File: config.mk
export PLATFORM = ihp-sg13g2
export DESIGN_NAME = agu_issue_arbiter
export DESIGN_NICKNAME = d
export VERILOG_FILES = /design/src/rtl/agu_issue_arbiter.sv
export SDC_FILE = /design/constraint.sdc
export NUM_CORES = 1
export LEC_CHECK = 0
export BUFFER_PORTS_ARGS = -buffer_cell sg13g2_buf_1
export CELL_PAD_IN_SITES_DETAIL_PLACEMENT = 2
export CELL_PAD_IN_SITES_GLOBAL_PLACEMENT = 2
export CORE_ASPECT_RATIO = 0.8
export CORE_UTILIZATION = 34
export DETAILED_ROUTE_END_ITERATION = 12
export PLACE_DENSITY_LB_ADDON = 0.1
export SLEW_MARGIN = 20
export SYNTH_ARGS = -nofsm -noshare
export SYNTH_HDL_FRONTEND = slang
export SYNTH_SLANG_ARGS = --single-unit
File: constraint.sdc
create_clock -name clk -period 2.2 [get_ports clk]
set_input_delay 0.11 -clock clk [delete_from_list [all_inputs] [get_ports clk]]
set_output_delay 0.11 -clock clk [all_outputs]
set_load 0.05 [all_outputs]
File: src/rtl/agu_issue_arbiter.sv
// ============================================================================
// agu_issue_arbiter : oldest-first load/store arbiter feeding the AGU issue slot
// Revision 1.0
// ============================================================================
`default_nettype none

module agu_issue_arbiter #(
  parameter int ROB_TAG_W    = 6,
  parameter int PAYLOAD_W    = 96,
  parameter int STARVE_LIMIT = 4
) (
  input  logic                 clk,
  input  logic                 rst,
  input  logic                 ld_valid_i,
  input  logic [ROB_TAG_W-1:0] ld_tag_i,
  input  logic                 ld_ni_i,
  input  logic [PAYLOAD_W-1:0] ld_payload_i,
  output logic                 ld_grant_o,
  input  logic                 st_valid_i,
  input  logic [ROB_TAG_W-1:0] st_tag_i,
  input  logic                 st_ni_i,
  input  logic [PAYLOAD_W-1:0] st_payload_i,
  output logic                 st_grant_o,
  input  logic                 stall_i,
  input  logic                 flush_valid_i,
  input  logic [ROB_TAG_W-1:0] flush_tag_i,
  input  logic                 replay_cancel_i,
  input  logic                 ni_done_i,
  output logic                 issue_valid_o,
  output logic                 issue_is_store_o,
  output logic [ROB_TAG_W-1:0] issue_tag_o,
  output logic [PAYLOAD_W-1:0] issue_payload_o,
  output logic                 ni_busy_o
);

  localparam int                 c_cnt_w = $clog2(STARVE_LIMIT + 1);
  localparam logic [c_cnt_w-1:0] c_limit = c_cnt_w'(STARVE_LIMIT);
  localparam logic [c_cnt_w-1:0] c_one   = c_cnt_w'(1);

  typedef enum logic [0:0] {
    IDLE    = 1'b0,
    NI_WAIT = 1'b1
  } state_e;

  // Wrap-bit age compare; equal tags are never "older".
  function automatic logic older(input logic [ROB_TAG_W-1:0] a,
                                 input logic [ROB_TAG_W-1:0] b);
    if (a[ROB_TAG_W-1] == b[ROB_TAG_W-1])
      return a[ROB_TAG_W-2:0] < b[ROB_TAG_W-2:0];
    else
      return a[ROB_TAG_W-2:0] > b[ROB_TAG_W-2:0];
  endfunction

  state_e               state_q;
  logic [ROB_TAG_W-1:0] ni_tag_q;
  logic                 ni_busy_q;
  logic [c_cnt_w-1:0]   ld_cnt_q, ld_cnt_d;
  logic [c_cnt_w-1:0]   st_cnt_q, st_cnt_d;
  logic                 issue_valid_q, issue_valid_d;
  logic                 issue_is_store_q, issue_is_store_d;
  logic [ROB_TAG_W-1:0] issue_tag_q, issue_tag_d;
  logic [PAYLOAD_W-1:0] issue_payload_q, issue_payload_d;

  logic w_ld_killed, w_st_killed, w_slot_killed, w_ni_killed;
  logic w_gate, w_ld_elig, w_st_elig, w_pick_store, w_gnt_any, w_gnt_ni;
  logic [ROB_TAG_W-1:0] w_gnt_tag;

  assign w_ld_killed   = flush_valid_i && older(flush_tag_i, ld_tag_i);
  assign w_st_killed   = flush_valid_i && older(flush_tag_i, st_tag_i);
  assign w_slot_killed = flush_valid_i && older(flush_tag_i, issue_tag_q);
  assign w_ni_killed   = flush_valid_i && older(flush_tag_i, ni_tag_q);

  assign w_gate    = !stall_i && !replay_cancel_i && (state_q == IDLE);
  assign w_ld_elig = ld_valid_i && !w_ld_killed && w_gate;
  assign w_st_elig = st_valid_i && !w_st_killed && w_gate;

  // Starved requester overrides age; age ties go to the load.
  always_comb begin
    w_pick_store = w_st_elig;
    if (w_ld_elig && w_st_elig) begin
      if (ld_cnt_q == c_limit)      w_pick_store = 1'b0;
      else if (st_cnt_q == c_limit) w_pick_store = 1'b1;
      else                          w_pick_store = older(st_tag_i, ld_tag_i);
    end
  end

  assign ld_grant_o = w_ld_elig && !w_pick_store;
  assign st_grant_o = w_st_elig && w_pick_store;
  assign w_gnt_any  = ld_grant_o || st_grant_o;
  assign w_gnt_ni   = st_grant_o ? st_ni_i  : ld_ni_i;
  assign w_gnt_tag  = st_grant_o ? st_tag_i : ld_tag_i;

  always_comb begin
    ld_cnt_d = ld_cnt_q;
    st_cnt_d = st_cnt_q;
    if (state_q == IDLE) begin
      if (!ld_valid_i || ld_grant_o)              ld_cnt_d = '0;
      else if (w_ld_elig && ld_cnt_q != c_limit)  ld_cnt_d = ld_cnt_q + c_one;
      if (!st_valid_i || st_grant_o)              st_cnt_d = '0;
      else if (w_st_elig && st_cnt_q != c_limit)  st_cnt_d = st_cnt_q + c_one;
    end
  end

  always_comb begin
    issue_valid_d    = issue_valid_q;
    issue_is_store_d = issue_is_store_q;
    issue_tag_d      = issue_tag_q;
    issue_payload_d  = issue_payload_q;
    if (stall_i) begin
      if (w_slot_killed) issue_valid_d = 1'b0;
    end else if (replay_cancel_i) begin
      issue_valid_d    = 1'b0;
      issue_is_store_d = 1'b0;
      issue_tag_d      = '0;
      issue_payload_d  = '0;
    end else if (w_gnt_any) begin
      issue_valid_d    = 1'b1;
      issue_is_store_d = st_grant_o;
      issue_tag_d      = w_gnt_tag;
      issue_payload_d  = st_grant_o ? st_payload_i : ld_payload_i;
    end else begin
      issue_valid_d    = 1'b0;
    end
  end

  always_ff @(posedge clk) begin
    if (rst) begin
      state_q   <= IDLE;
      ni_tag_q  <= '0;
      ni_busy_q <= 1'b0;
    end else begin
      case (state_q)
        IDLE: begin
          if (w_gnt_any && w_gnt_ni) begin
            state_q   <= NI_WAIT;
            ni_tag_q  <= w_gnt_tag;
            ni_busy_q <= 1'b1;
          end
        end
        NI_WAIT: begin
          if (ni_done_i || w_ni_killed) begin
            state_q   <= IDLE;
            ni_busy_q <= 1'b0;
          end
        end
        default: begin
          state_q   <= IDLE;
          ni_busy_q <= 1'b0;
        end
      endcase
    end
  end

  always_ff @(posedge clk) begin
    if (rst) begin
      ld_cnt_q         <= '0;
      st_cnt_q         <= '0;
      issue_valid_q    <= 1'b0;
      issue_is_store_q <= 1'b0;
      issue_tag_q      <= '0;
      issue_payload_q  <= '0;
    end else begin
      ld_cnt_q         <= ld_cnt_d;
      st_cnt_q         <= st_cnt_d;
      issue_valid_q    <= issue_valid_d;
      issue_is_store_q <= issue_is_store_d;
      issue_tag_q      <= issue_tag_d;
      issue_payload_q  <= issue_payload_d;
    end
  end

  assign issue_valid_o    = issue_valid_q;
  assign issue_is_store_o = issue_is_store_q;
  assign issue_tag_o      = issue_tag_q;
  assign issue_payload_o  = issue_payload_q;
  assign ni_busy_o        = ni_busy_q;

endmodule

`default_nettype wire
==> results of run 1 <==
final timing paths:
kind,endpoint,cells after the start,startpoint,slack [ps]
setup / recovery,issue_payload_o[24],11,ld_cnt_q[1],220
hold / removal,issue_payload_o[90],5,ld_payload_i[90],30
setup reg to reg,issue_payload_o[24],11,ld_cnt_q[1],220
hold reg to reg,issue_payload_o[6],2,issue_payload_o[6],290
per-layer routing:
layer	GRT usage [%]	vias to the layer above	share of wire, %	routed length (um)
Metal5	0	-	0	0
Metal4	0	0	0.81	381
Metal3	16.6	66	45	21200
Metal2	24.8	3910	54	25700
Metal1	-	4516	-	-
worst min-delay path, delay by kind of cell:
family                 cells  cell delay [ps]
AO/OA/AOI/OAI              3              150
buffers and inverters      2               80
flip-flops by register name (all words and copies together), names as in the netlist:
register / cells
state_q: 1
issue_tag_o: 6
issue_payload_o: 96
ni_tag_q: 6
ld_cnt_q: 3
ni_busy_o: 1
issue_is_store_o: 1
st_cnt_q: 3
issue_valid_o: 1
cell usage after synthesis, types with 9 or more instances:
| library cell | instances |
|---|---|
| o21ai_1 | 231 |
| inv_1 | 217 |
| a21oi_1 | 125 |
| dfrbpq_1 | 118 |
| and3_1 | 99 |
| buf_2 | 33 |
| nor3_1 | 25 |
| a221oi_1 | 21 |
| buf_16 | 21 |
| buf_8 | 21 |
| nor2b_1 | 20 |
| nor2_1 | 14 |
| nand2b_1 | 12 |
| buf_4 | 9 |
power by group:
group | switching [mW] | internal, mW
Sequential | 0.0412 | 3.05
Clock | 0.907 | 2.17
Combinational | 0.584 | 0.283
cell type report:
| class | instances | area [um^2] | area share, % |
|---|---|---|---|
| Clock buffer | 49 | 1500 | 7.77 |
| Tie cell | 118 | 856 | 4.42 |
| Inverter | 222 | 1220 | 6.33 |
| Sequential cell | 118 | 5780 | 29.9 |
| Timing Repair Buffer | 461 | 3820 | 19.7 |
| Multi-Input combinational cell | 610 | 6120 | 31.6 |
| Clock inverter | 10 | 54.4 | 0.281 |
kinds of logic (layout without fill, tap and decap cells):
group | count (synthesis) | after routing | share of synthesized area, %
buf+inv | 312 | 742 | 20.9
flops | 118 | 118 | 38.4
xor+xnor | 7 | 7 | 0.675
simple gates | 216 | 216 | 15.6
other cells | 1 | 118 | 0.0482
compound gates | 386 | 386 | 24.2
mux | 1 | 1 | 0.121
repair_timing:
action,CTS,global route
resized for setup,0,0
hold buffers,15,0
endpoints found under the hold margin,15,0
per-stage QoR:
step,instances,power [mW],utilization (%)
after floorplan,1158,3.73,-
after global placement,1514,3.94,40.4
after detailed placement,1514,3.96,40.4
after CTS,1588,7.07,44.5
after global routing,1588,7.29,44.5
final,1588,7.03,44.5
==> flow_summary.toml, run 1 <==
[outcome]
status = "finished, violations left"
violations = "max-fanout violations"

[drt]
firstDrtPassIters = 4
remaining_drc_errors = 0
num_vias = 8492
ant_nets = 0
wirelength_mm = 47.2
drt_iter0_drc = 372
viasPerCell = 5.35
post_drt_wl_per_cell_um = 29.7

[synth]
synth_cell_types = 38
yosys.area.top_type = "dfrbpq_1"
yosysWarningCount = 1
syn_inst = 1041
ys_seq_elements = 118
seq_area_frac_synth_pct = 38.4
netlist_top_cells_area = "dfrbpq_1 (38%), o21ai_1 (14%), and3_1 (8.4%)"
netlist_area_um2 = 15100
netlist.area_leader.share_pct = 38.4
avgSynthCellArea_um2 = 14.5
ys.flop_type = "dfrbpq_1"

[grt]
grt_max_degree = 17
overflow = 0
grt_usage_pct = 10.2
grt_pass1_vias = 9499
grt_pass1_wl_mm = 70.4
grt_antenna_before_repair = 0

[worst_setup_path]
cp_max_fo = 8
max_stage_delay_ps = 290
crit_top_cell = "o21ai_1"
cp-start-kind = "flip-flop"
crit_type = "flip-flop to flip-flop"
cp_slowest_cell = "or4_1"
critical-path-top-delay-family = "simple AND/OR/NAND/NOR gates"
endpoint_kind = "flip-flop"
crit_chain = "nand2b_1 -> nor2_1 -> or3_1 -> o21ai_1 -> or4_1 -> buf_4 -> buf_1 -> buf_1 -> a21oi_1 -> o21ai_1 -> o21ai_1"
worstPathRequired_ps = 2430
cp_data_arrival_time_ps = 2220
path_buf_inv = 3

[power]
ir_drop_v = 0.00592
leakage_nw = 1560
cellPowerDensity_nw_per_um2 = 363

[placement]
pre_cts_ws_ps = 53.1
port_buffers = 326
place.gp.congestion = 0.581
hpwlAfterDp_mm = 39.3
dpl-instance-area_um2 = 17600

[sta]
fmax_mhz = 504
drv_fanout = 1
drv_slew = 0
fin_crit_ps = 1980
worst_slew_pin_slew_ps = 350
final.setup.tns_ps = 0
hold_viol_final = 0
rsz0062_at_grt = "no"
setup_ws_ps = 215
setup_viol = 0
post-route-period-util_pct = 90.2
finalHoldWorstSlack_ps = 26.7
relSlewSlack_pct = 86.0
finClkSkew_ps = 12.7

[clocking]
numCtsBuffers = 49
clkTransAtPathRegs_ps = 20
cts_buffer_depth = 3
cts_setup_buffers = 0
cts.sinks = 118
cts_tree = "built"
h-tree-depth = 5
cts_root_buf = "buf_8"
clock_latency_ps = 370

[floorplanning]
placementRows = 49
initial_core_util_pct = 34.6
die_area_um2 = 60300
io_pins = 327
tapcell.inserted = 0
die_width_um = 270
die_height_um = 223
core_area_um2 = 43500

[job]
drv_cap = 0

[cells_and_area]
fill_cells = 3053
syn2layout_area_growth_pct = 28.6
nNetsFinal = 1800
final_common_cell = "buf_1"
stdcell_area_um2 = 19400
most-common-layout-cells = "buf_1 (401), o21ai_1 (231), inv_1 (227)"
drive_above_1_share_pct = 6.68
antenna_cells = 0

[hold_path]
worstHoldPathType = "primary input to flip-flop"
(Power assumes the default switching activity.)
==> run 2: changes to the inputs <==
Settings changed: REMOVE_ABC_BUFFERS set to 1.
==> flow_summary.toml, run 2 (synthesis results as in run 1) <==
[outcome]
status = "finished, violations left"
violations = "max-fanout violations"

[cells_and_area]
nNetsFinal = 1810
drive_above_1_share_pct = 5.69
largest_reg_flops = 96
syn2layout_area_growth_pct = 28.6
final_core_util_pct = 44.5
final_common_cell = "buf_1"
stdcell_area_um2 = 19400
antenna_cells = 0
most-common-layout-cells = "buf_1 (423), o21ai_1 (231), inv_1 (227)"

[clocking]
cts_tree = "built"
cts_buffer_depth = 3
clock_latency_ps = 370
h-tree-depth = 5
cts.sinks = 118
cts_root_buf = "buf_8"
clkTransAtPathRegs_ps = 20
cts_resized = 0
numCtsBuffers = 49

[power]
switchingPower_mw = 1.54
p_total_mw = 7.03
clkPwrFrac_pct = 43.9
seq_power_share_pct = 44.0
combPwrFrac_pct = 12.2
power_switching_share_pct = 21.9
leakage_nw = 1560
cellPowerDensity_nw_per_um2 = 363
ir_drop_v = 0.00640
internal-power_mw = 5.49

[grt]
grt_pass1_vias = 9541
overflow = 0
grt_max_degree = 17
grt_antenna_before_repair = 0
grt_pass1_wl_mm = 70.7
grt_usage_pct = 10.2

[sta]
drv_slew = 0
relSlewSlack_pct = 83.3
rsz0062_at_grt = "no"
finalHoldWorstSlack_ps = 21.2
hold_viol_final = 0
setup_viol = 0
post-route-period-util_pct = 86.8
setup_ws_ps = 291
fin_crit_ps = 1910
finClkSkew_ps = 10.5
drv_fanout = 1
fmax_mhz = 524
worst_slew_pin_slew_ps = 419

[placement]
place.gp.congestion = 0.593
port_buffers = 326
hpwlAfterDp_mm = 38.8
pre_cts_ws_ps = 127
dpl-instance-area_um2 = 17500

[hold_path]
worstHoldPathType = "primary input to flip-flop"
hp-start = "ld_payload_i[22]"
hold_end = "issue_payload_o[22]"
hold_depth = 5

[worst_setup_path]
reg2reg_from = "st_cnt_q[2]"
cp-start-kind = "primary input"
rr_worst_depth = 12
timing.rr.end = "issue_payload_o[13]"
worstPathRequired_ps = 2090
endpoint_kind = "primary output"
cp_max_fo = 8
cp_data_arrival_time_ps = 1800
crit_type = "primary input to primary output"
r2r_setup_slack_ps = 340

[drt]
post_drt_wl_per_cell_um = 29.5
firstDrtPassIters = 4
wirelength_mm = 47.1
num_vias = 8526
ant_nets = 0
drt_iter0_drc = 327
remaining_drc_errors = 0
viasPerCell = 5.34

[floorplanning]
die_area_um2 = 60300
placementRows = 49
die_height_um = 223
io_pins = 327
core_area_um2 = 43500
initial_core_util_pct = 34.6
tapcell.inserted = 0
die_width_um = 270

[job]
drv_cap = 0
run 2: changes by cell type in the layout (fill, tap and decap cells not counted):
cell           previous run  this run
buf_1                   401       423
buf_2                    20        15
buf_4                    12         4
buf_8                    46        44
dlygate4sd3_1            15        18
run 2: final cells by class:
type	count	area, um^2
timing repair buffer	471	3820
clock inverter	10	54.4
tie	118	856
inverter	222	1220
multi-input combinational	610	6120
fill	3074	24100
clock buffer	49	1500
sequential	118	5780
run 2: per-layer routing:
| layer | global-route usage, % | wire [um] |
|---|---|---|
| Metal2 | 25.1 | 25900 |
| Metal3 | 16.3 | 20800 |
| Metal4 | 0 | 376 |
| Metal5 | 0 | 4 |
run 2: timing repair:
action | CTS | global route
setup buffers | 0 | 0
hold buffers | 18 | 0
endpoints found under the hold margin | 19 | 0
run 2: critical path, stage by stage:
cell and delay [ps]:
buf_1 190, nand2b_1 140, o21ai_1 150, a221oi_1 140, o21ai_1 170, and3_1 190, buf_4 150, buf_1 180
nand2_2 130, inv_2 130, buf_8 120
run 2: power groups by stage:
stage | sequential (mW) | clock (mW) | combinational (mW)
after global routing | 3.10 | 3.24 | 0.944
after detailed placement | 3.12 | 0 | 0.831
after floorplan | 3.27 | 0 | 0.326
after CTS | 3.09 | 3.13 | 0.859
after global placement | 3.11 | 0 | 0.812
final | 3.09 | 3.08 | 0.857
run 2: worst max-delay path by stage:
| stage | from | endpoint | slack [ps] | cells after the start |
|---|---|---|---|---|
| after global routing | flush_tag_i[2] | st_grant_o | 130 | 11 |
| after global placement | flush_tag_i[2] | ni_tag_q[5] | 210 | 12 |
| after floorplan | st_tag_i[0] | issue_payload_o[0] | -3330 | 8 |
| after CTS | st_cnt_q[2] | st_grant_o | 270 | 9 |
| after detailed placement | ld_tag_i[2] | issue_payload_o[13] | 130 | 13 |
| final | flush_tag_i[2] | st_grant_o | 290 | 11 |
run 2: through the flow:
| stage | TNS (ps) | cells |
|---|---|---|
| final | 0 | 1598 |
| after global placement | 0 | 1521 |
| after floorplan | -354440 | 1068 |
| after CTS | 0 | 1598 |
| after global routing | 0 | 1598 |
| after detailed placement | 0 | 1521 |
==> run 3: changes to the inputs <==
--- a/config.mk
+++ b/config.mk
@@ -11,3 +11,4 @@
 export CORE_ASPECT_RATIO = 0.8
-export CORE_UTILIZATION = 34
+export CORE_UTILIZATION = 35
+export CTS_BUF_LIST = sg13g2_buf_4
 export DETAILED_ROUTE_END_ITERATION = 12
==> constraint.sdc (replaced) <==
create_clock -name clk -period 2.2 [get_ports clk]
set_input_delay 0.22 -clock clk [delete_from_list [all_inputs] [get_ports clk]]
set_output_delay 0.22 -clock clk [all_outputs]
set_load 0.05 [all_outputs]
==> flow_summary.toml, run 3 (synthesis results as in run 1) <==
[cells_and_area]
final_core_util_pct = 43.5
drive_above_1_share_pct = 6.25
largest_reg_flops = 96
nNetsFinal = 1795
most-common-layout-cells = "buf_1 (418), o21ai_1 (231), inv_1 (227)"
antenna_cells = 0
syn2layout_area_growth_pct = 21.4
final_common_cell = "buf_1"

[sta]
post-route-period-util_pct = 90.2
fmax_mhz = 504
final.setup.tns_ps = 0
setup_viol = 0
relSlewSlack_pct = 88.8
fin_crit_ps = 1980
drv_slew = 0
finClkSkew_ps = 9.86
drv_fanout = 1
worst_slew_pin_slew_ps = 281
hold_viol_final = 0
rsz0062_at_grt = "no"

[drt]
drt_iter0_drc = 338
ant_nets = 0
viasPerCell = 5.34
num_vias = 8458
firstDrtPassIters = 4
remaining_drc_errors = 0
post_drt_wl_per_cell_um = 29.1
wirelength_mm = 46.1

[clocking]
cts_setup_buffers = 0
cts_buffer_depth = 3
clkTransAtPathRegs_ps = 40
cts_resized = 0
cts_tree = "built"
cts_root_buf = "buf_4"
cts.sinks = 118
numCtsBuffers = 49
cts_hold_buf = 0
clock_latency_ps = 390
h-tree-depth = 5

[worst_setup_path]
reg2reg_from = "ld_cnt_q[1]"
timing.rr.end = "issue_payload_o[37]"
cp_max_fo = 7
crit_chain = "buf_1 -> nand2b_2 -> nand2_1 -> a221oi_1 -> o21ai_1 -> or4_1 -> buf_4 -> nand2_2 -> inv_2 -> buf_8"
worstPathRequired_ps = 1980
endpoint_kind = "primary output"
max_stage_delay_ps = 290
crit_type = "primary input to primary output"
rr_worst_depth = 11
cp-start-kind = "primary input"
cp_data_arrival_time_ps = 1760
worstSetupEndpoint = "st_grant_o"
crit_path_start = "ld_tag_i[2]"
cp_slowest_cell = "a221oi_1"
r2r_setup_slack_ps = 350

[grt]
grt_max_degree = 17
grt_antenna_before_repair = 0
grt_pass1_wl_mm = 68.9
overflow = 0
grt_usage_pct = 10.2
grt_pass1_vias = 9354

[floorplanning]
die_area_um2 = 58800
die_width_um = 267
initial_core_util_pct = 35.9
tapcell.inserted = 0
placementRows = 48
io_pins = 327
core_area_um2 = 42000
die_height_um = 220

[power]
leakage_nw = 1490
ir_drop_v = 0.00539
cellPowerDensity_nw_per_um2 = 296

[job]
drv_cap = 0

[hold_path]
worstHoldPathType = "primary input to flip-flop"

[outcome]
status = "finished, violations left"
violations = "max-fanout violations"

[placement]
place.gp.congestion = 0.598
port_buffers = 326
hpwlAfterDp_mm = 38.3
[run 3: cell types whose count changed in the layout (fill, tap and decap cells not counted)]
| cell | delta |
|---|---|
| dlygate4sd3_1 | -18 |
| buf_1 | -5 |
| buf_8 | -37 |
| buf_4 | +53 |
| buf_2 | +8 |
| buf_16 | -16 |
[run 3: area by class of cell]
class / count / area (um^2)
inverters: 222 / 1220
fillers: 3043 / 23700
clock buffers: 49 / 711
flip-flops and latches: 118 / 5780
tie cells: 118 / 856
repair buffers: 456 / 3520
multi-input cells: 610 / 6120
clock inverters: 10 / 54.4
[run 3: per-stage QoR]
| step | cells | worst slack (ps) | hold WS [ps] | power (mW) | area [um^2] |
|---|---|---|---|---|---|
| finish | 1583 | 216 | 107 | 5.41 | 18300 |
| global route | 1583 | 19.5 | 66.7 | 5.66 | 18300 |
| CTS | 1583 | 192 | 81.5 | 5.45 | 18300 |
| detailed placement | 1524 | 13.0 | 288 | 3.95 | 17500 |
| global placement | 1524 | 93.8 | 287 | 3.93 | 17500 |
| floorplan | 1068 | -3440 | 273 | 3.59 | 14000 |
[run 3: worst min path at each step]
stage,startpoint,to,cells past startpoint
after floorplan,rst,issue_is_store_o,1
after global placement,issue_payload_o[17],issue_payload_o[17],2
after detailed placement,issue_payload_o[17],issue_payload_o[17],2
after CTS,ld_payload_i[38],issue_payload_o[38],5
after global routing,ld_payload_i[78],issue_payload_o[78],5
final,ld_payload_i[38],issue_payload_o[38],5
[run 3: power by group]
group | internal [mW] | switching [mW] | total (mW)
Sequential | 3.04 | 0.0428 | 3.08
Clock | 0.825 | 0.665 | 1.49
Combinational | 0.261 | 0.573 | 0.834
[run 3: metal layers]
metal   wire length, um  vias up  global-route usage (%)
Metal5                0        -                       0
Metal3            21000       67                    16.7
Metal2            24700     3889                    25.1
Metal4              362        0                       0
Metal1                -     4502                       -
[run 3: critical path, delay by kind of cell]
family | cells | cell delay [ps]
buffers and inverters | 4 | 460
and+or+nand+nor | 4 | 560
AOI/OAI and AO/OA | 2 | 500
